## src/rtl/pga_gain_writer.sv

```systemverilog
// PGA gain writer: clamps a signed dB request to a PGA code and shifts it out
// over 3-wire SPI (mode 0, MSB first), then blanks for a settle window.
module pga_gain_writer #(
    parameter int CLK_DIV     = 4,
    parameter int GAIN_MIN_DB = -8,
    parameter int GAIN_MAX_DB = 32,
    parameter int FRAME_W     = 8,
    parameter int SETTLE_CYC  = 1000
) (
    input  logic              clk,
    input  logic              rst,
    input  logic signed [7:0] gain_dB_i,
    input  logic              set_gain_i,
    output logic              sclk_o,
    output logic              mosi_o,
    output logic              cs_n_o,
    output logic              busy_o,
    output logic              settling_o,
    output logic signed [7:0] gain_applied_o,
    output logic              done_o
);
    localparam int CODE_W = $clog2(GAIN_MAX_DB - GAIN_MIN_DB + 1);
    localparam int DW     = $clog2(CLK_DIV + 1);
    localparam int BW     = $clog2(FRAME_W + 1);
    localparam int SW     = $clog2(SETTLE_CYC + 1);

    typedef enum logic [1:0] {S_IDLE, S_LOAD, S_SHIFT, S_SETTLE} state_t;

    state_t              r_state, w_state_nxt;
    logic [DW-1:0]       r_div;
    logic [BW-1:0]       r_bit;
    logic [SW-1:0]       r_settle;
    logic                r_high;
    logic [FRAME_W-1:0]  r_shift;
    logic signed [7:0]   r_target;
    logic signed [7:0]   r_gain_applied;
    logic                r_applied_valid;
    logic                r_pend;
    logic signed [7:0]   r_pend_g;

    logic signed [7:0]   w_req_g, w_pend_g, w_load_g;
    logic                w_pend_any, w_same_req, w_same_pend;
    logic                w_div_last, w_bit_last, w_settle_last, w_start, w_done;

    function automatic logic signed [7:0] clamp_db(input logic signed [7:0] x);
        if (int'(x) < GAIN_MIN_DB) return 8'(GAIN_MIN_DB);
        if (int'(x) > GAIN_MAX_DB) return 8'(GAIN_MAX_DB);
        return x;
    endfunction

    function automatic logic [FRAME_W-1:0] to_frame(input logic signed [7:0] g);
        logic [CODE_W-1:0] code;
        code = CODE_W'(int'(g) - GAIN_MIN_DB);
        return FRAME_W'(code);
    endfunction

    assign gain_applied_o = r_gain_applied;
    assign w_req_g        = clamp_db(gain_dB_i);
    // A strobe landing on the final settle cycle supersedes any older pending value.
    assign w_pend_any     = set_gain_i | r_pend;
    assign w_pend_g       = set_gain_i ? w_req_g : r_pend_g;
    assign w_same_req     = r_applied_valid && (w_req_g == r_gain_applied);
    assign w_same_pend    = r_applied_valid && (w_pend_g == r_gain_applied);
    assign w_div_last     = (r_div == DW'(CLK_DIV - 1));
    assign w_bit_last     = (r_bit == BW'(FRAME_W - 1));
    assign w_settle_last  = (r_settle == SW'(SETTLE_CYC - 1));

    always_ff @(posedge clk or posedge rst) begin
        if (rst) r_state <= S_IDLE;
        else     r_state <= w_state_nxt;
    end

    always_comb begin
        w_state_nxt = r_state;
        w_load_g    = w_req_g;
        cs_n_o      = 1'b1;
        sclk_o      = 1'b0;
        mosi_o      = 1'b0;
        busy_o      = 1'b0;
        settling_o  = 1'b0;
        w_done      = 1'b0;
        case (r_state)
            S_IDLE: begin
                if (set_gain_i && !w_same_req) w_state_nxt = S_LOAD;
            end
            S_LOAD: begin
                cs_n_o     = 1'b0;
                mosi_o     = r_shift[FRAME_W-1];
                busy_o     = 1'b1;
                settling_o = 1'b1;
                if (w_div_last) w_state_nxt = S_SHIFT;
            end
            S_SHIFT: begin
                cs_n_o     = 1'b0;
                sclk_o     = r_high;
                mosi_o     = r_shift[FRAME_W-1];
                busy_o     = 1'b1;
                settling_o = 1'b1;
                if (w_div_last && !r_high && w_bit_last) w_state_nxt = S_SETTLE;
            end
            S_SETTLE: begin
                busy_o     = 1'b1;
                settling_o = 1'b1;
                if (w_settle_last) begin
                    w_done   = 1'b1;
                    w_load_g = w_pend_g;
                    w_state_nxt = (w_pend_any && !w_same_pend) ? S_LOAD : S_IDLE;
                end
            end
            default: w_state_nxt = S_IDLE;
        endcase
        done_o  = w_done;
        w_start = (w_state_nxt == S_LOAD) && (r_state != S_LOAD);
    end

    always_ff @(posedge clk or posedge rst) begin
        if (rst) begin
            r_div           <= '0;
            r_bit           <= '0;
            r_settle        <= '0;
            r_high          <= 1'b0;
            r_shift         <= '0;
            r_target        <= '0;
            r_gain_applied  <= '0;
            r_applied_valid <= 1'b0;
            r_pend          <= 1'b0;
            r_pend_g        <= '0;
        end else begin
            if (r_state != S_IDLE && set_gain_i) begin
                r_pend   <= 1'b1;
                r_pend_g <= w_req_g;
            end
            if (w_done) r_pend <= 1'b0;

            if (w_start) begin
                r_target <= w_load_g;
                r_shift  <= to_frame(w_load_g);
                r_div    <= '0;
            end else begin
                case (r_state)
                    S_LOAD: begin
                        if (w_div_last) begin
                            r_div  <= '0;
                            r_high <= 1'b1;
                            r_bit  <= '0;
                        end else begin
                            r_div <= r_div + DW'(1);
                        end
                    end
                    S_SHIFT: begin
                        if (w_div_last) begin
                            r_div <= '0;
                            if (r_high) begin
                                r_high  <= 1'b0;
                                r_shift <= r_shift << 1;
                            end else begin
                                r_high <= 1'b1;
                                r_bit  <= r_bit + BW'(1);
                            end
                            if (w_state_nxt == S_SETTLE) begin
                                r_gain_applied  <= r_target;
                                r_applied_valid <= 1'b1;
                                r_settle        <= '0;
                            end
                        end else begin
                            r_div <= r_div + DW'(1);
                        end
                    end
                    S_SETTLE: r_settle <= r_settle + SW'(1);
                    default: ;
                endcase
            end
        end
    end
endmodule
```

## config.mk

```make
export PLATFORM = asap7
export DESIGN_NAME = pga_gain_writer
export DESIGN_NICKNAME = d
export VERILOG_FILES = /design/src/rtl/pga_gain_writer.sv
export SDC_FILE = /design/constraint.sdc
export NUM_CORES = 1
export LEC_CHECK = 0
export BUFFER_PORTS_ARGS = -buffer_cell BUFx2_ASAP7_75t_R
export CAP_MARGIN = 40
export CORE_UTILIZATION = 55
export CORNER = BC
export DETAILED_ROUTE_END_ITERATION = 8
export PLACE_DENSITY = 0.75
export SKIP_LAST_GASP = 1
export SYNTH_ARGS = -nofsm -noshare
export SYNTH_HDL_FRONTEND = slang
export SYNTH_SLANG_ARGS = --single-unit
export TNS_END_PERCENT = 20
```

## constraint.sdc

```tcl
# times in ps, capacitances in fF
create_clock -name clk -period 410 [get_ports clk]
set_input_delay 0 -clock clk [delete_from_list [all_inputs] [get_ports clk]]
set_output_delay 0 -clock clk [all_outputs]
set_load 5 [all_outputs]
```

* Yosys cells after proc, flatten, opt, wreduce, memory -nomap -nowiden
Index checks and enable logic that the tools add are counted.
** Cells by class
- $add $sub $neg :: 4
- Magnitude comparators :: 2
- Equal/unequal tests :: 15
- Multiplexer cells :: 42
- Bitwise gates (word level) :: 2
- Reductions and logical operators :: 27
** Operators by type and width (count)
- $mux 8 :: 11
- $mux 10 :: 2
- $pmux 10 s2 :: 1
- $eq 8x8->1 :: 2
- $reduce_bool 2->1 :: 8
- $mux 1 :: 15
- $mux 4 :: 3
- $reduce_and 4->1 :: 3
- $add 10x1->10 const B :: 1
- $eq 10x10->1 const B :: 1
- $mux 3 :: 3
- $gt 8x7->1 const B :: 1
- $logic_and 1x1->1 :: 8
- $lt 8x4->1 const B :: 1
- $mux 2 :: 4
- $ne 2x2->1 const B :: 4
- $pmux 2 s4 :: 1
- $pmux 4 s2 :: 1
- $eq 2x2->1 const B :: 3
- $sub 6x4->6 const B :: 1
- $reduce_and 5->1 :: 1
- $add 4x1->4 const B :: 1
- $eq 2x1->1 const B :: 2
- $eq 4x3->1 const B :: 1
- other kinds (11) :: 13
** Word-level totals
- Register bits :: 54
- Bits of input ports :: 11
- Output and inout bits :: 14
- Logic and storage cells :: 103

* Longest topological paths before layout
Gate-level depths: netlist of run 1.
- Depth after elaboration :: 17
- Mapped depth :: 12
- Gate-level depth less buffers :: 9

* Worst setup path after synthesis of run 1
Ideal clock, no wire load.
- Path type :: reg-to-reg
- Start :: reg r_settle[0]
- End :: reg r_shift[4]
- Library setup time :: 14.6 ps
- Arrival :: 289.9 ps
- Required time :: 395.4 ps
- Setup slack :: 105.5 ps
- Stages on the path, launching flop included :: 11
- Path buffers :: 2
- Period minus slack after synthesis :: 304.5 ps
- Cells stage by stage :: DFFASRHQNx1 > OR3x2 > OR5x1 > OR4x1 > OR5x1 > OA21x2 > OA21x2 > BUFx6f > BUFx6f > AOI211x1 > AO21x2
** Between the ends
- Cells in the longest elaborated chain, start to end :: 7
- Elaborated cells on any way between the ends :: 13
- Classes of those cells :: add/sub: 1; eq/ne: 2; mux: 5; reduce/logical: 5
** Ends and longest elaborated chain
- from (decl) :: line 32 : logic [SW-1:0] r_settle;
- from (signal assigned) :: line 169 : S_SETTLE: r_settle <= r_settle + SW'(1);
- $eq 10x10->1 * :: line 66 : assign w_settle_last = (r_settle == SW'(SETTLE_CYC - 1));
- parallel branches: the longest is 6 deep, another holds $sub 6x4->6
- to (signal assigned) :: line 137 : r_shift <= to_frame(w_load_g);
- to (signal assigned) :: line 155 : r_shift <= r_shift << 1;
- to (decl) :: line 34 : logic [FRAME_W-1:0] r_shift;
Every way passes the cells marked *.
A chain may end at the register's enable or synchronous reset.

* Final worst setup path of run 1
- Start :: reg r_settle[0]
- End :: reg r_target[1]
** Between the ends
- Cells in the longest elaborated chain, start to end :: 5
- Elaborated cells on any way between the ends :: 7
- Classes of those cells :: eq/ne: 2; mux: 4; reduce/logical: 1
** Ends and longest elaborated chain
- $eq 10x10->1 * :: line 66
- $mux 2 :: line 104 : if (w_settle_last) begin
- $pmux 2 s4 :: line 82 : case (r_state)
- $eq 2x1->1 :: line 113 : w_start = (w_state_nxt == S_LOAD) && (r_state != S_LOAD);
- $logic_and 1x1->1 :: line 113
- to (signal assigned) :: line 136 : r_target <= w_load_g;
- to (decl) :: line 35 : logic signed [7:0] r_target;
Every way passes the cells marked *; elsewhere a longest branch is shown, timed or not.

==> metrics, run 1 <==
VDD IR max=3.690 mV; setup bufs post-CTS=0; first-pass GRT wire length=between 1 and 1.5 mm; I/O Pins=25; Pre-Repair DR Iteration Count=4; CP arrival=~380 ps; XOR/XNOR Fraction of Synth Area=0.04376; Slowest cell on crit path=DFFASRHQNx1; M3 global-route usage=0.1898; hold path depth=3; largest family of logic cells by synthesized area=simple AND/OR/NAND/NOR gates; Adder-Cell Fraction of Synth Area=0.002754; Compound-Gate Fraction of Synth Area=0.2249; Hold Buf Count CTS=9; max incr delay on CP=61 ps; Yosys top cell area share=0.4058; worst r2r src=r_settle[0]; Seq cells post-synth=51; Worst Setup End Kind=flop; Mapped Cells=350; CP top delay family=simple AND/OR/NAND/NOR gates; Rows=34; Final nets=between 400 and 500; Area Overhead vs Synth=12.98%; Die Area=between 100 and 150 um^2; Die Wd=about 11 um; via/cell ratio=between 6 and 7; TritonCTS clock tree=done; ys async rst share=1.000; pins over their slew limit=0; clock group share of total power=0.121; cts bufs inserted=5; GRT Overall Usage=0.08963; GRT M2 Usage=0.2108; RSZ-0062 raised after global routing=no; Initial Utilization=0.5621; final core utilization=0.6350; sequential area share after synthesis=0.4058; # setup viols final=0; WS Path Type=reg2reg; syn avg cell area=0.1361 um^2; Synth area leaders=DFFASRHQNx1 (41%), OA21x2 (6.6%), NAND2x1 (6.4%), AO21x1 (5.5%), XNOR2x2 (4.4%); Final WS setup=around 59 ps; Slew headroom=0.6365; Reg power frac=0.371; Gate power share=0.508; Sw Ratio=0.4267; Yosys cell types=34; Root Buffer=BUFx2; Critical path buffers and inverters=0; n_diodes=0; Psw=approximately 0.33 mW; grt total ovfl=0; Worst R2R End=r_target[1]; htree depth=2; Reg2Reg Depth=8; # port buffers=24; Worst-Skew Late Latency=roughly 45 ps; Wirelength per Cell=approximately 1.8 um; core area=around 85 um^2; cell area power density=between 10000 and 15000 mW/mm^2; Clock Skew=roughly 5.9 ps; min-delay worst type=in2reg; Slew @ Worst Pin=116.3 ps; post-CTS resize count=0; Iteration-0 DRC Markers=105; FMAX=around 2800 MHz; via count=3356; critical path, cell by cell=OR3x2 > OR5x1 > OR4x1 > OR5x1 > OA21x2 > OA21x2 > OA211x2 > AOI21x1; final hold vios=0; min-delay src=gain_dB_i[5]; clock-pin slew on the worst setup and hold paths=~38 ps; Pint=0.4424 mW; Mapped Area=between 40 and 50 um^2; ratio of cells with drive above 1 in the final layout=0.3372; DRC violations left=0; M4 Usage GRT=0.02152; ys flop type=DFFASRHQNx1; CTS Sinks=51; setup TNS=0 ps; WL final=892 um; period utilization=0.8568; Max Cap Viol=0; pre-CTS setup slack=74.17 ps; minimum clock period=approximately 350 ps; DIE HEIGHT=between 10 and 15 um; FILL cells=between 400 and 500; commonest cells after routing, fill and taps aside=DFFASRHQNx1 (51), TIEHIx1 (51), BUFx2 (38), NAND2x1 (35), INVx1 (33); R2R Setup Slk=around 59 ps; Simple-Gate Fraction of Synth Area=0.2610; critical path launch point type=flop; number of global-route vias before repair=a little over 3k; YS warnings=1; hpwl dp=655.3 um; Leak=27.88 nW; CP required=approximately 440 ps; Antenna Violating Nets Remaining=0; area leader, netlist=DFFASRHQNx1; outcome=finished clean; worst hold endpoint=r_pend_g[5]; CTS Buffer Depth=2; placer congestion estimate=between 0.5 and 0.6; Crit Path Max Fanout=23; Most Crowded Layer GR=M2; pin count of the biggest net entering global routing=between 50 and 60
-- state kept, by name (all words and copies together), names as in the netlist --
register / cells
r_pend_g: 7
r_div: 3
r_applied_valid: 1
r_bit: 4
r_pend: 1
r_shift: 8
r_target: 7
r_state: 2
r_high: 1
r_settle: 10
gain_applied_o: 7
-- metal layers --
| metal | routed length, um | up-vias |
|---|---|---|
| M6 | 0 | 0 |
| M1 | - | 1290 |
| M3 | 472 | 162 |
| M4 | 69 | 19 |
| M7 | 0 | - |
| M2 | 337 | 1885 |
| M5 | 13 | 0 |
-- per-stage QoR --
stage	power, mW	hold slack [ps]	area, um^2	std cells
floorplan	0.6623	20.96	49.83	400
global placement	0.6757	32.07	52.28	478
detailed placement	0.6801	32.01	52.28	478
CTS	0.7731	0.7292	53.83	495
global route	0.7992	0.2008	53.83	495
finish	0.7718	1.737	53.83	495
-- power groups by stage --
stage               sequential [mW]  clock, mW  combinational (mW)
detailed placement            0.291          0               0.389
global route                  0.290     0.0997               0.409
finish                        0.286     0.0936               0.392
global placement              0.290          0               0.386
floorplan                     0.280          0               0.382
CTS                           0.286     0.0951               0.392
-- synth_stat cells, types with 2 or more instances --
library cell,n
AOI211x1,2
OA211x2,11
OR2x2,13
AO221x1,2
OAI21x1,8
AOI21x1,8
BUFx2,12
XNOR2x2,13
AO32x1,2
AND4x1,2
NAND2x1,35
AO21x1,30
AND3x1,11
INVx1,33
OR3x1,15
BUFx6f,4
OA21x2,31
AND2x2,20
OR3x4,3
OR5x1,3
OR3x2,2
DFFASRHQNx1,51
NOR2x1,19
OR4x1,8
AO21x2,3
-- tightest hold or removal path: cells and delay by family --
family,cells,cell delay (ps)
compound gates,1,20
buf+inv,1,13
simple gates,1,29
-- area by class of cell --
| cell class | count | area [um^2] | share of cell area |
|---|---|---|---|
| clock buffers | 5 | 0.3645 | 0.006771 |
| well taps | 68 | 1.983 | 0.03684 |
| repair buffers | 35 | 2.581 | 0.04794 |
| clock inverters | 3 | 0.5249 | 0.009751 |
| flip-flops and latches | 51 | 19.33 | 0.3592 |
| tie cells | 51 | 2.231 | 0.04144 |
| inverters | 33 | 1.443 | 0.02681 |
| multi-input cells | 249 | 25.37 | 0.4713 |
-- kinds of logic (layout without fill, tap and decap cells) --
kind of cell | after synthesis | in the layout
simple gates | 135 | 135
compound gates | 100 | 100
flops | 51 | 51
buf+inv | 49 | 76
xor+xnor | 13 | 13
fa+ha+maj | 1 | 1
other cells | 1 | 51
-- worst max-delay path by stage --
stage,from,end,cells after the start
4_1_cts,r_settle[0],r_target[1],8
3_3_place_gp,r_settle[0],r_target[1],8
3_5_place_dp,r_settle[0],r_target[1],8
2_1_floorplan,r_settle[0],r_shift[4],10
6_report,r_settle[0],r_target[1],8
5_1_grt,r_settle[0],r_shift[1],8
Power figures use the tool's default switching activity.
==> run 2, diff against run 1 <==
--- a/config.mk
+++ b/config.mk
@@ -7,6 +7,7 @@
 export LEC_CHECK = 0
 export BUFFER_PORTS_ARGS = -buffer_cell BUFx2_ASAP7_75t_R
 export CAP_MARGIN = 40
+export CORE_ASPECT_RATIO = 0.9
 export CORE_UTILIZATION = 55
 export CORNER = BC
 export DETAILED_ROUTE_END_ITERATION = 8
==> run 2 against run 1 <==
Flip-flop and latch count unchanged; maximum frequency grew 1.1%; clock skew rose by 0.45 ps; critical path depth unchanged; clock power is 1% higher; sequential power barely moved; final area about the same; combinational power about the same; critical endpoint unchanged.
==> metrics, run 2 (synthesized netlist as in run 1, its figures left out) <==
Root Buffer=BUFx2; placer congestion estimate=0.5879; critical path, cell by cell=OR3x2 > OR5x1 > OR4x1 > OR5x1 > OA21x2 > OA21x2 > OA211x2 > AOI21x1; pin count of the biggest net entering global routing=52; hpwl dp=652.5 um; TritonCTS clock tree=done; outcome=finished clean; Largest regs=r_settle (10), r_shift (8); Leak=around 28 nW; total design power=0.7730 mW; WL final=slightly below 900 um; VDD IR max=3.898 mV; Critical path buffers and inverters=0; Wirelength per Cell=~1.8 um; min-delay src=gain_dB_i[5]; first-pass GRT wire length=~1.5 mm; # setup viols final=0; GRT Overall Usage=0.08796; cell area power density=14370 mW/mm^2; Worst R2R End=r_target[1]; grt total ovfl=0; worst hold endpoint=r_pend_g[5]; non-filler cells, final=between 400 and 500; pins over their slew limit=0; Iteration-0 DRC Markers=between 100 and 150; commonest cells after routing, fill and taps aside=DFFASRHQNx1 (51), TIEHIx1 (51), BUFx2 (39), NAND2x1 (35), INVx1 (33); DRC violations left=0; Slowest cell on crit path=DFFASRHQNx1; final hold vios=0; number of global-route vias before repair=~3.0k; setup bufs post-CTS=0; worst r2r src=r_settle[0]; via count=about 3.4k; Hold Slack=about 1.7 ps; RSZ-0062 raised after global routing=no; CP top delay family=simple AND/OR/NAND/NOR gates; CTS Buffer Depth=2; n_diodes=0; Slew @ Worst Pin=around 120 ps; Initial Utilization=0.5642; cts bufs inserted=5; FMAX=2877 MHz; Rows=32; Final nets=between 400 and 500; minimum clock period=347.6 ps; Hold Buf Count CTS=9; Die Wd=11.81 um; ratio of cells with drive above 1 in the final layout=0.3388; core area=about 84 um^2; max reg flops=10; Slew headroom=0.6298; WS Path Type=reg2reg; critical path launch point type=flop; Antenna Violating Nets Remaining=0; Die Area=approximately 130 um^2; Area Overhead vs Synth=12.88%; Clock Skew=about 6.3 ps; min-delay worst type=in2reg; setup TNS=0 ps; R2R Setup Slk=approximately 62 ps; hold path depth=3; placed cell count=approximately 470; max incr delay on CP=approximately 61 ps; I/O Pins=25; Crit Path Max Fanout=23; Pre-Repair DR Iteration Count=4; Reg2Reg Depth=8; via/cell ratio=~6.9; CTS Sinks=just over 50; # port buffers=24; Worst-Skew Late Latency=46 ps; Worst Setup End Kind=flop; Most flops, register=r_settle; DIE HEIGHT=about 11 um; Max Cap Viol=0; htree depth=2; CP arrival=around 380 ps; CP required=between 400 and 500 ps; clock-pin slew on the worst setup and hold paths=roughly 38 ps; post-CTS resize count=0; period utilization=0.8479
## run 2: where the power goes
part	leakage [nW]	total, mW	internal (mW)	switching [mW]
clock network	0.474	0.0949	0.0245	0.0704
registers	5.59	0.287	0.232	0.0549
logic	21.9	0.392	0.186	0.205
## run 2: worst min-delay path, stage by stage
cell and delay [ps]:
BUFx2 13, OR3x1 28, OA21x2 20
## run 2: how the worst max path moves through the flow
stage                      from  cells after the start          end
detailed placement  r_settle[0]                      8   r_shift[1]
global placement    r_settle[0]                      8   r_shift[1]
CTS                 r_settle[0]                      8   r_shift[1]
global route        r_settle[0]                      8   r_shift[1]
floorplan           r_settle[0]                     10   r_shift[4]
finish              r_settle[0]                      8  r_target[1]
## run 2: through the flow
stage / setup slack, ps / cell area, um^2 / utilization
floorplan: 105.5 / 49.83 / -
detailed placement: 73.46 / 52.17 / 0.6177
global placement: 79.11 / 52.17 / 0.6177
global route: 55.50 / 53.79 / 0.6369
finish: 62.37 / 53.79 / 0.6369
CTS: 66.47 / 53.71 / 0.6361
## run 2: layer usage
metal	wire [um]	vias up	GRT usage
M7	0	-	0
M6	0	0	0
M5	12	0	0.01619
M4	89	19	0.02310
M3	452	194	0.1730
M2	338	1882	0.2191
M1	-	1292	-
## run 2: cell type report
class,instances,area [um^2]
flip-flops and latches,51,19.33
clock inverters,3,0.5249
clock buffers,5,0.3645
well taps,64,1.866
repair buffers,36,2.654
tie cells,51,2.231
multi-input cells,249,25.37
inverters,33,1.443
fillers,470,30.66
==> run 3, diff against run 2 <==
--- a/config.mk
+++ b/config.mk
@@ -5,6 +5,7 @@
 export SDC_FILE = /design/constraint.sdc
 export NUM_CORES = 1
 export LEC_CHECK = 0
+export ABC_AREA = 1
 export BUFFER_PORTS_ARGS = -buffer_cell BUFx2_ASAP7_75t_R
 export CAP_MARGIN = 40
 export CORE_ASPECT_RATIO = 0.9
==> constraint.sdc (replaced) <==
# times in ps, capacitances in fF
create_clock -name clk -period 350 [get_ports clk]
set_input_delay 0 -clock clk [delete_from_list [all_inputs] [get_ports clk]]
set_output_delay 0 -clock clk [all_outputs]
set_load 5 [all_outputs]
==> run 3 against run 2 <==
Core utilization decreased by 0.77 points; critical path depth increased by 5; synthesized cell count increased by 19%; final area grew 10%; setup slack worse by 16 ps; critical path type unchanged; critical endpoint is now r_settle[1]; largest power group is now sequential cells.
==> metrics, run 3 <==
outcome=finished clean; ratio of cells with drive above 1 in the final layout=0.2008; Final nets=513; Most flops, register=r_settle; Worst-Skew Late Latency=between 40 and 50 ps; Yosys cell types=27; most common cell after layout, fill and taps aside=INVx1; Synth top cells by count=INVx1 (63), NOR2x1 (60), DFFASRHQNx1 (51), NAND2x1 (47), AO21x1 (39); M4 Usage GRT=0.02002; grt total ovfl=0; Pre-Repair DR Iteration Count=4; Rows=34; Root Buffer=BUFx2; Hold Buf Count CTS=9; min-delay src=gain_dB_i[1]; post-CTS resize count=0; I/O Pins=25; Leak=between 30 and 40 nW; Synth area leaders=DFFASRHQNx1 (37%), NOR2x1 (10%), OAI21x1 (8.0%), NAND2x1 (7.8%), AO21x1 (6.5%); minimum clock period=303.7 ps; Iteration-0 DRC Markers=62; Yosys top cell area share=0.3682; Antenna Violating Nets Remaining=0; Largest regs=r_settle (10), r_shift (8); WL final=around 920 um; post-route cell area=59.27 um^2; setup TNS=0 ps; YS warnings=1; most instantiated library cell after synthesis=INVx1; area leader, netlist=DFFASRHQNx1; Seq cells post-synth=just over 50; number of global-route vias before repair=3318; Worst Setup End Kind=flop; Area Overhead vs Synth=12.88%; commonest cells after routing, fill and taps aside=INVx1 (63), NOR2x1 (60), DFFASRHQNx1 (51), TIEHIx1 (51), NAND2x1 (47); n_diodes=0; placed inst area=approximately 58 um^2; cell area power density=~5800 mW/mm^2; CP arrival=333 ps; Die Area=about 140 um^2; Initial Utilization=0.5574; Crit Path Max Fanout=7; M3 global-route usage=0.1772; Slew @ Worst Pin=130.7 ps; sequential area share after synthesis=0.3682; # port buffers=24; Wirelength per Cell=~1.6 um; RSZ-0062 raised after global routing=no; setup bufs post-CTS=0; Max Cap Viol=0; ys flop type=DFFASRHQNx1; FMAX=between 3000 and 4000 MHz; Die Wd=between 10 and 15 um; period utilization=0.8676; Mapped Cells=between 400 and 500; worst r2r src=r_settle[0]; VDD IR max=approximately 2.5 mV; min-delay worst type=in2reg; CTS Sinks=51; Clock Skew=about 5.6 ps; GRT Overall Usage=0.08510; TritonCTS clock tree=done; CP required=380 ps; ys async rst share=1.000; htree depth=2; # setup viols final=0; Worst Setup SP=r_settle[0]; placer congestion estimate=0.5756; via/cell ratio=~6.3; DIE HEIGHT=roughly 11 um; FILL cells=521; GRT M2 Usage=0.1989; Slew headroom=0.5916; CTS Buffer Depth=2; WS Path Type=reg2reg; hpwl dp=roughly 700 um; clock-pin slew on the worst setup and hold paths=about 34 ps; pins over their slew limit=0; pin count of the biggest net entering global routing=52; DRC violations left=0; Mapped Area=approximately 53 um^2; syn avg cell area=between 0.1 and 0.15 um^2; Most Crowded Layer GR=M2; first-pass GRT wire length=1.535 mm; via count=3624; core area=roughly 94 um^2; final hold vios=0; max reg flops=10; cts bufs inserted=5; critical path launch point type=flop
## run 3: cell count changes after synthesis, moves of 12 or more
cell,previous run,this run
OAI21x1,8,36
NAND2x1,35,47
NOR2x1,19,60
XNOR2x2,13,1
AOI21x1,8,20
OA21x2,31,10
OR3x1,15,0
INVx1,33,63
## run 3: power by group
part / switching, mW / internal (mW)
clock network: 0.0730 / 0.0537
registers: 0.00181 / 0.149
logic: 0.0415 / 0.0229
## run 3: metrics by stage
stage	total power, mW	worst slack (ps)	utilization	hold slack [ps]	std cells
CTS	0.3434	47.59	0.6285	0.9272	570
global placement	0.2169	59.35	0.6125	38.04	553
detailed placement	0.2174	54.41	0.6125	38.67	553
finish	0.3420	46.34	0.6293	1.538	571
floorplan	0.2093	69.00	-	20.90	468
global route	0.3523	35.41	0.6293	1.003	571
## run 3: worst max-delay path: stages, from the launching register on
cell	delay (ps)
DFFASRHQNx1	63
NOR2x1	20
AND2x4	18
INVx1	6
OR4x1	35
NOR2x2	11
INVx2	10
AND2x2	18
INVx2	9
AO21x1	18
INVx2	8
AOI21x1	33
NOR2x2	25
OAI21x1	12
## run 3: layer usage
layer,vias to the layer above,wire length [um],share of wire
M6,0,0,0
M2,2021,369,0.40
M7,-,0,0
M4,18,69,0.075
M1,1432,-,-
M3,153,463,0.50
M5,0,17,0.018
## run 3: worst paths after layout
kind	endpoint	slack (ps)	cells after the start
min in group asynchronous	r_settle[6]	5	5
worst min register to register	r_settle[4]	40	1
worst max-delay path	r_settle[1]	46	13
worst max register to register	r_settle[1]	46	13
worst min-delay path	r_pend_g[1]	2	4
max in group asynchronous	r_pend_g[6]	306	5
## run 3: layout make-up
cell class                      instances  area [um^2]  area share
Tie cell                               51        2.231     0.03764
Sequential cell                        51        19.33      0.3262
Tap cell                               68        1.983     0.03346
Clock inverter                          1      0.07290    0.001230
Multi-Input combinational cell        283        28.68      0.4839
Inverter                               71        3.281     0.05535
Clock buffer                            7       0.7727     0.01304
Timing Repair Buffer                   39        2.916     0.04920
## run 3: kinds of logic after synthesis
| group | Yosys count | synth area share |
|---|---|---|
| flops | 51 | 0.3682 |
| other cells | 1 | 0.0008331 |
| compound gates | 108 | 0.2161 |
| buf+inv | 83 | 0.08470 |
| xor+xnor | 9 | 0.02749 |
| simple gates | 166 | 0.3027 |
